<file path="src/rtl/movavg_param.sv">
// movavg_param: pipelined sliding-window sum / floor average over TAPS samples.
// Ports: clk, reset, clear, din_valid, din -> dout_valid, dout, dout_primed.
module movavg_param #(
  parameter int WIDTH = 64,
  parameter int TAPS  = 4,
  parameter int AVG   = 0
) (
  input  logic             clk,
  input  logic             reset,
  input  logic             clear,
  input  logic             din_valid,
  input  logic [WIDTH-1:0] din,
  output logic             dout_valid,
  output logic [WIDTH-1:0] dout,
  output logic             dout_primed
);

  localparam int L  = $clog2(TAPS);
  localparam int SW = WIDTH + L;
  localparam int N  = 2 * TAPS - 1;
  localparam logic [L-1:0] CMAX = L'(TAPS - 1);

  logic [WIDTH-1:0] hist [TAPS-1];
  logic [L-1:0]     cnt;
  // Heap-ordered adder tree: root at 0, leaves at TAPS-1..N-1.
  // Leaves form stage 0; each shallower level is one stage later.
  logic [SW-1:0]    node [N];
  logic [L:0]       vpipe;
  logic [L:0]       ppipe;
  logic             res_v;
  logic             res_p;
  logic [WIDTH-1:0] res_d;
  logic             primed_in;

  assign primed_in = din_valid && !clear && (cnt == CMAX);

  always_ff @(posedge clk) begin
    if (reset) begin
      for (int i = 0; i < TAPS - 1; i++) hist[i] <= '0;
      for (int n = 0; n < N; n++) node[n] <= '0;
      cnt         <= '0;
      vpipe       <= '0;
      ppipe       <= '0;
      res_v       <= 1'b0;
      res_p       <= 1'b0;
      res_d       <= '0;
      dout_valid  <= 1'b0;
      dout_primed <= 1'b0;
      dout        <= '0;
    end else begin
      // History shifts only on acceptance; clear wipes it.
      if (din_valid) begin
        hist[0] <= din;
        for (int i = 1; i < TAPS - 1; i++)
          hist[i] <= clear ? '0 : hist[i-1];
      end else if (clear) begin
        for (int i = 0; i < TAPS - 1; i++) hist[i] <= '0;
      end

      if (clear)
        cnt <= din_valid ? L'(1) : '0;
      else if (din_valid && cnt != CMAX)
        cnt <= cnt + L'(1);

      // Leaves: tap 0 is the new sample, the rest is history.
      node[TAPS-1] <= SW'(din);
      for (int i = 1; i < TAPS; i++)
        node[TAPS-1+i] <= clear ? '0 : SW'(hist[i-1]);

      for (int n = 0; n < TAPS - 1; n++)
        node[n] <= node[2*n+1] + node[2*n+2];

      vpipe <= {vpipe[L-1:0], din_valid};
      ppipe <= {ppipe[L-1:0], primed_in};

      res_v <= vpipe[L];
      res_p <= ppipe[L];
      res_d <= WIDTH'((AVG != 0) ? (node[0] >> L) : node[0]);

      dout_valid  <= res_v;
      dout_primed <= res_v & res_p;
      if (res_v)
        dout <= res_d;
    end
  end

endmodule
</file>
<file path="config.mk">
export PLATFORM = asap7
export DESIGN_NAME = movavg_param
export DESIGN_NICKNAME = d
export VERILOG_FILES = /design/src/rtl/movavg_param.sv
export SDC_FILE = /design/constraint.sdc
export NUM_CORES = 1
export LEC_CHECK = 0
export BUFFER_PORTS_ARGS = -buffer_cell BUFx2_ASAP7_75t_R
export CORE_ASPECT_RATIO = 0.9
export CORE_UTILIZATION = 39
export CORNER = BC
export DETAILED_ROUTE_END_ITERATION = 8
export MAX_ROUTING_LAYER = M5
export PLACE_DENSITY = 0.58
export SETUP_SLACK_MARGIN = 40.0
export SYNTH_ARGS = -nofsm -noshare
export SYNTH_HDL_FRONTEND = slang
export SYNTH_SLANG_ARGS = --single-unit
</file>
<file path="constraint.sdc">
# times in ps, capacitances in fF
create_clock -name clk -period 550 [get_ports clk]
set_input_delay 82.5 -clock clk [delete_from_list [all_inputs] [get_ports clk]]
set_output_delay 82.5 -clock clk [all_outputs]
set_load 2 [all_outputs]
</file>
== Yosys cells after proc, flatten, opt, wreduce, memory -nomap -nowiden ==
Memory sizes are Yosys's and may differ from the RTL's. A register that Yosys moved wholly into a read port is not among the register bits.
Index checks and enable logic that the tools add are counted.
Widths: inputs -> output; s select.
Operators by class
  equality and inequality tests: 2
  multipliers: 0
  shift operators: 0
  mux-type cells: 31
  bitwise gates (word level): 14
  $lt $le $gt $ge: 0
  reduce and logical (&&, ||, !) cells: 5
  divide/modulo/power cells: 0
  $add $sub $neg: 4
Operators by type and width (number)
  $mux 64: 11
  $mux 66: 7
  $add 66x66->66: 3
  $or 1x1->1: 13
  $mux 1: 11
  $mux 2: 2
  $logic_and 1x1->1: 3
  $add 2x1->2 const B: 1
  $eq 2x2->1 const B: 1
  $ne 2x2->1 const B: 1
  $reduce_bool 2->1: 1
  $and 1x1->1: 1
  $logic_not 1->1: 1
Storage, ports and cells
  bits in writable memories: 654
  latch bits: 0
  bits in registers: 76
  bits in read-only memories: 0
  bits of input ports: 68
  memories: 2
  logic and storage cells: 66
Memory list
  node: depth 7, bits a word 66, rd ports 7, clocked after Yosys merged registers in 1, wr ports 7, line 27  | logic [SW-1:0] node [N];
  hist: depth 3, bits a word 64, rd ports 3, clocked after Yosys merged registers in 0, wr ports 3, line 23  | logic [WIDTH-1:0] hist [TAPS-1];

== Logic depth before layout (Yosys ltp) ==
Gate-level depths: netlist of run 1.
  depth after elaboration: 5
  mapped depth: 11
  gate-level depth less buffers: 10

== Worst setup path before layout of run 1 ==
Ideal clock, no wire load.
  path kind: register -> register
  start: memory node[1][0] (netlist bit)
  end: memory node[0][42] (netlist bit)
  setup time: 15.0 ps
  cell stages (with the launch flop): 11
  arrival: 276.0 ps
  setup slack: 259.0 ps
  period minus slack after synthesis: 291.0 ps
  cells stage by stage: DFFHQNx1 NOR2x1 FAx1 OA211x2 OR5x1 AOI21x1 OA211x2 OA31x2 AO221x1 XOR2x2 AND2x2
RTL lines (line)
  start, declared: 27

==> impl_metrics.env, run 1 <==
export IMPL_fillCellCount=7401
export IMPL_grt_pass1_vias=33700
export IMPL_min_period_ps=320
export IMPL_p_leak_nw=432
export IMPL_synth_cell_types=44
export IMPL_tightest_slew_ps=320
export IMPL_slew_limit_headroom_pct=-0.124
export IMPL_h_tree_depth=2
export IMPL_clockRootBuffer="BUFx8"
export IMPL_cts_repair_resized=0
export IMPL_clockBufferDepth=3
export IMPL_cts_tree="done"
export IMPL_dp_final_hpwl_mm=10.5
export IMPL_num_vias=38300
export IMPL_finalHoldViolCount=0
export IMPL_r2r_start="node[5][0]"
export IMPL_rows=138
export IMPL_grt_pass1_wl_mm=19.5
export IMPL_area_delta_synth_final_pct=4.63
export IMPL_grt_overflow_total=0
export IMPL_core_area_sq_um=1550
export IMPL_die_w_um=43.6
export IMPL_synth_area_leaders="DFFHQNx1 37%, AND2x2 7.4%, XOR2x2 6.2%"
export IMPL_cp_arrival_ps=385
export IMPL_ys_ff_latch=780
export IMPL_cp_num_buf_inv=0
export IMPL_reg2reg_to="node[2][44]"
export IMPL_cts_hold_buf=0
export IMPL_drt_iter0_markers=1026
export IMPL_status="complete, but fails checks"
export IMPL_max_vdd_ir_drop_uv=3290
export IMPL_yosys_warnings=1
export IMPL_antenna_cells=0
export IMPL_rr_worst_depth=10
export IMPL_cts_sinks=780
export IMPL_seq_area_frac_synth_pct=37.4
export IMPL_clk_pin_slew_worst_paths_ps=18
export IMPL_grt_max_degree=91
export IMPL_cap_violations=0
export IMPL_period_share_pct=58.2
export IMPL_cp_end_kind="flip-flop"
export IMPL_slew_violations=5
export IMPL_rsz0062_at_grt="no"
export IMPL_wl_per_cell_um=2.71
export IMPL_cp_depth=10
export IMPL_cpMostUsedCell="OA211x2"
export IMPL_syn_inst=4468
export IMPL_critPathLaunch="node[5][0]"
export IMPL_cts_setup_buffers=0
export IMPL_crit_type="flip-flop to flip-flop"
export IMPL_syn_area_per_cell_sq_um=0.136
export IMPL_max_freq_ghz=3.12
export IMPL_setup_tns_ps=0
export IMPL_place_inst=4799
export IMPL_crit_family="simple AND/OR/NAND/NOR gates"
export IMPL_die_h_um=39.5
export IMPL_netlist_area_sq_um=608
export IMPL_start_util_pct=39.2
export IMPL_grt_use_total_pct=11.6
export IMPL_required_ps=615
export IMPL_wl_mm=13.2
export IMPL_hold_path_class="input pin to flip-flop"
export IMPL_yosys_area_top_type="DFFHQNx1"
export IMPL_finalNonFillerCells=4873
export IMPL_final_cell_mix="779 x DFFHQNx1, 513 x AND2x2, 370 x NOR2x1"
export IMPL_slowest_delay_ps=45
export IMPL_drive_gt1_share_pct=37.9
export IMPL_layout_commonest_cell="DFFHQNx1"
export IMPL_finalClockSkew_ps=12.6
export IMPL_num_io_pins=134
export IMPL_remaining_drc_errors=0
export IMPL_setup_violations=0
export IMPL_cts_buffers=41
export IMPL_r2r_setup_slack_ps=230
export IMPL_fin_nets=4567
export IMPL_cp_endpoint="node[2][44]"
export IMPL_synth_top_area_share_pct=37.4
export IMPL_gp_congestion=0.676
export IMPL_crit_chain="NOR2x1 -> FAx1 -> OA211x2 -> OR3x1 -> OA211x2 -> OR5x1 -> AO21x1 -> NAND2x1 -> XOR2x2 -> AND2x2"
export IMPL_drtPass1Iterations=4
export IMPL_critPathLaunchType="flip-flop"
export IMPL_critPathMaxFanout=4
export IMPL_violations="slew limit"
export IMPL_vias_per_cell=7.86
export IMPL_slowest_stage="DFFHQNx1"
export IMPL_clock_latency_ps=83
export IMPL_powerDensity_nw_per_um2=6570
export IMPL_syn_nets=4539
export IMPL_dieArea_sq_um=1720
export IMPL_io_buffers=133
export IMPL_drtAntennaViolNets=0
flip-flops by register name, summed over array words and instances, names as in the netlist:
signal,count
res_d,64
dout_valid,1
node,448
dout,64
res_p,1
res_v,1
dout_primed,1
hist,192
vpipe,3
ppipe,3
cnt,2
worst min-delay path by stage:
stage / slack, ps / end / cells past startpoint / startpoint
after CTS: 6 / node[3][4] / 2 / din[4]
after global placement: 33 / res_d[47] / 1 / node[0][47]
after global routing: 5 / node[3][63] / 2 / din[63]
final: 14 / node[3][63] / 2 / din[63]
after detailed placement: 33 / res_d[20] / 1 / node[0][20]
after floorplan: 33 / ppipe[1] / 1 / ppipe[0]
synth_stat cells (all sizes together):
master  number
AO211       21
AND5         8
OA211      131
OAI21       73
OA21       152
AND2       513
NOR3        16
AOI22       11
BUF        172
OR4         36
OA222        3
OA22        65
OA31        18
AND4       174
FA           3
AO22        15
AO221       64
AO32        14
MAJ         96
OAI22       36
NOR2       370
NAND2      261
OR3         58
AOI221      20
XNOR2      103
XOR2       235
AOI21       74
DFFHQN     780
AO31         7
NAND3       22
AND3       132
INV        236
OR2        129
OR5         13
OA221        7
AOI211      33
AO21       367
metrics by stage:
step | setup WS [ps] | hold WS, ps | utilization (%) | total power, W | cell area (sq um)
floorplan | 259 | 32.8 | - | 0.00261 | 608
global placement | 205 | 32.9 | 39.9 | 0.00266 | 618
detailed placement | 200 | 33.0 | 39.9 | 0.00266 | 618
CTS | 228 | 5.91 | 41.1 | 0.00421 | 636
global route | 220 | 5.14 | 41.1 | 0.00428 | 636
finish | 230 | 14.4 | 41.1 | 0.00418 | 636
area by class of cell:
cell class / instances / area [sq um] / share of cell area [%]
Multi-Input combinational cell: 3280 / 357 / 56.2
Timing Repair Buffer: 157 / 12.4 / 1.94
Tap cell: 346 / 10.1 / 1.59
Clock buffer: 55 / 15.1 / 2.38
Clock inverter: 19 / 3.28 / 0.516
Sequential cell: 780 / 227 / 35.8
Inverter: 236 / 10.4 / 1.63
layer usage:
layer | wire length (um) | vias to the layer above | track usage, %
M1 | - | 15500 | -
M2 | 6190 | 21200 | 23.7
M3 | 5920 | 1291 | 16.5
M4 | 682 | 229 | 1.28
M5 | 425 | 0 | 1.91
M6 | 0 | 0 | -
M7 | 0 | - | -
power breakdown:
part           internal, W  total, W  leakage, nW  switching, W
clock             0.000802   0.00159         16.7      0.000785
combinational     0.000155  0.000338          287      0.000183
sequential         0.00220   0.00225          128     0.0000553
cells by family after synthesis:
logic type / Yosys count / synth area share [%]
buf+inv: 408 / 3.81
flops: 780 / 37.4
fa+ha+maj: 99 / 2.17
simple gates: 1732 / 26.0
xor+xnor: 338 / 8.92
compound gates: 1111 / 21.7
No activity file was read; power rests on OpenSTA's default activity.
==> run 2: changes to the inputs <==
clock period = 310 ps   (was 550 ps; I/O delays follow)
==> run 2 against run 1 <==
Effect of this change: the flow now finishes without violations; global-route usage grew 0.51 points; via count grew 5.9%; critical path depth is the same; clock skew shrank 1.8 ps; sequential share of layout area shrank 1.9 points; maximum frequency grew 7.8%; final cell count grew 8.7%; hold slack lost 8.5 ps; sequential power grew 77%; critical endpoint is now node[2][42]; highest routed layer unchanged.
==> impl_metrics.env, run 2 (synthesis gave the netlist of run 1 again) <==
export IMPL_status="finished, final reports clean"
export IMPL_drtPass1Iterations=5
export IMPL_grt_pass1_vias=35400
export IMPL_setup_tns_ps=0
export IMPL_hold_path_class="input pin to flip-flop"
export IMPL_grt_util_m2_pct=23.7
export IMPL_num_io_pins=134
export IMPL_crit_chain="INVx2 -> FAx1 -> OA211x2 -> OR5x1 -> AOI211x1 -> OR5x1 -> AND3x1 -> OR2x2 -> XOR2x2 -> AND2x2"
export IMPL_grt_use_total_pct=12.1
export IMPL_grt_overflow_total=0
export IMPL_wl_mm=13.8
export IMPL_cts_sinks=780
export IMPL_crit_type="flip-flop to flip-flop"
export IMPL_clockBufferDepth=3
export IMPL_tightest_slew_ps=210
export IMPL_cpMostUsedCell="OR5x1"
export IMPL_cp_end_kind="flip-flop"
export IMPL_area_delta_synth_final_pct=10.8
export IMPL_fin_nets=4992
export IMPL_dpl_cell_area_sq_um=625
export IMPL_finalHoldViolCount=0
export IMPL_final_cell_mix="715 x DFFHQNx1, 512 x AND2x2, 370 x NOR2x1"
export IMPL_required_ps=376
export IMPL_crit_family="simple AND/OR/NAND/NOR gates"
export IMPL_die_w_um=43.6
export IMPL_r2r_start="node[5][1]"
export IMPL_setup_violations=0
export IMPL_slew_violations=0
export IMPL_fin_area_sq_um=674
export IMPL_top_usage_layer="M2"
export IMPL_clk_pin_slew_worst_paths_ps=15
export IMPL_start_util_pct=39.2
export IMPL_slew_limit_headroom_pct=34.5
export IMPL_critPathLaunch="node[5][1]"
export IMPL_regArea_sq_um=228
export IMPL_gp_congestion=0.695
export IMPL_cts_tree="done"
export IMPL_cap_violations=0
export IMPL_multi_input_area_sq_um=358
export IMPL_dp_final_hpwl_mm=10.8
export IMPL_min_period_ps=297
export IMPL_h_tree_depth=2
export IMPL_rsz0062_at_grt="yes"
export IMPL_drive_gt1_share_pct=44.9
export IMPL_m4_usage_pct=1.36
export IMPL_rr_worst_depth=10
export IMPL_top_regs="node (448), hist (192)"
export IMPL_io_buffers=133
export IMPL_powerDensity_nw_per_um2=11300
export IMPL_vias_per_cell=7.65
export IMPL_cts_buffers=42
export IMPL_min_from="din[24]"
export IMPL_place_inst=4870
export IMPL_layout_commonest_cell="DFFHQNx1"
export IMPL_period_share_pct=95.8
export IMPL_finalClockSkew_ps=10.8
export IMPL_dieArea_sq_um=1720
export IMPL_max_vdd_ir_drop_uv=5200
export IMPL_grt_pass1_wl_mm=20.3
export IMPL_antenna_cells=0
export IMPL_num_vias=40600
export IMPL_slowest_stage="DFFHQNx1"
export IMPL_remaining_drc_errors=0
export IMPL_rows=138
export IMPL_critPathMaxFanout=4
export IMPL_clock_latency_ps=81
export IMPL_holdPathStages=4
export IMPL_p_leak_nw=475
export IMPL_die_h_um=39.5
export IMPL_grt_max_degree=72
export IMPL_largest_reg_flops=448
export IMPL_finalNonFillerCells=5299
export IMPL_fillCellCount=7495
export IMPL_critPathLaunchType="flip-flop"
export IMPL_use_m3_pct=18.3
export IMPL_drtAntennaViolNets=0
export IMPL_drt_iter0_markers=874
export IMPL_slowest_delay_ps=43
export IMPL_wl_per_cell_um=2.61
export IMPL_regMostFlops="node"
export IMPL_clockRootBuffer="BUFx8"
export IMPL_cp_depth=10
export IMPL_max_freq_ghz=3.37
export IMPL_cp_num_buf_inv=1
export IMPL_core_area_sq_um=1550
export IMPL_cp_arrival_ps=364
-- run 2: changes by cell type in the layout (fill, tap and decap cells not counted), sizes merged --
| cell | delta |
|---|---|
| BUF | +430 |
| INV | -3 |
| CKINVDC | -1 |
-- run 2: final timing paths --
kind / endpoint / slack [ps]
worst max-delay path: node[2][42] / 13
worst min-delay path: hist[0][24] / 6
worst max register to register: node[2][42] / 13
worst min register to register: node[5][29] / 28
-- run 2: tightest hold or removal path, stage by stage --
cell	delay, ps
BUFx2	10
BUFx2	15
AND3x1	11
AO21x1	12
-- run 2: per-stage QoR --
stage	setup WS (ps)	total power (W)	util, %	hold slack (ps)
after global routing	2.44	0.00778	43.5	1.95
after floorplan	23.0	0.00463	-	32.8
after detailed placement	0.549	0.00474	40.3	33.0
final	12.9	0.00760	43.5	5.98
after CTS	6.76	0.00763	43.1	0.0320
after global placement	3.22	0.00474	40.3	33.1
-- run 2: what timing repair did --
item	CTS	global route
hold endpoints to repair	129	0
gates resized for setup	51	32
pin swaps	112	87
hold buffers	183	0
setup buffers	101	69
endpoints found under the setup margin	108	106
-- run 2: area by class of cell --
cell class              count  area share, %
multi-input cells        3280           53.2
inverters                 236           1.55
clock buffers              61           2.40
clock inverters            15          0.407
well taps                 346           1.50
flip-flops and latches    780           33.9
repair buffers            581           7.08
-- run 2: power breakdown --
part / total (W) / switching, W / internal, W
logic: 0.000712 / 0.000364 / 0.000347
registers: 0.00399 / 0.0000860 / 0.00390
clock network: 0.00290 / 0.00139 / 0.00151
-- run 2: metal layers --
layer	wire [um]	share of wire [%]	up-vias
M7	0	0	-
M6	0	0	0
M5	369	2.7	0
M4	752	5.4	240
M3	6530	47	1452
M2	6170	45	22500
M1	-	-	16400
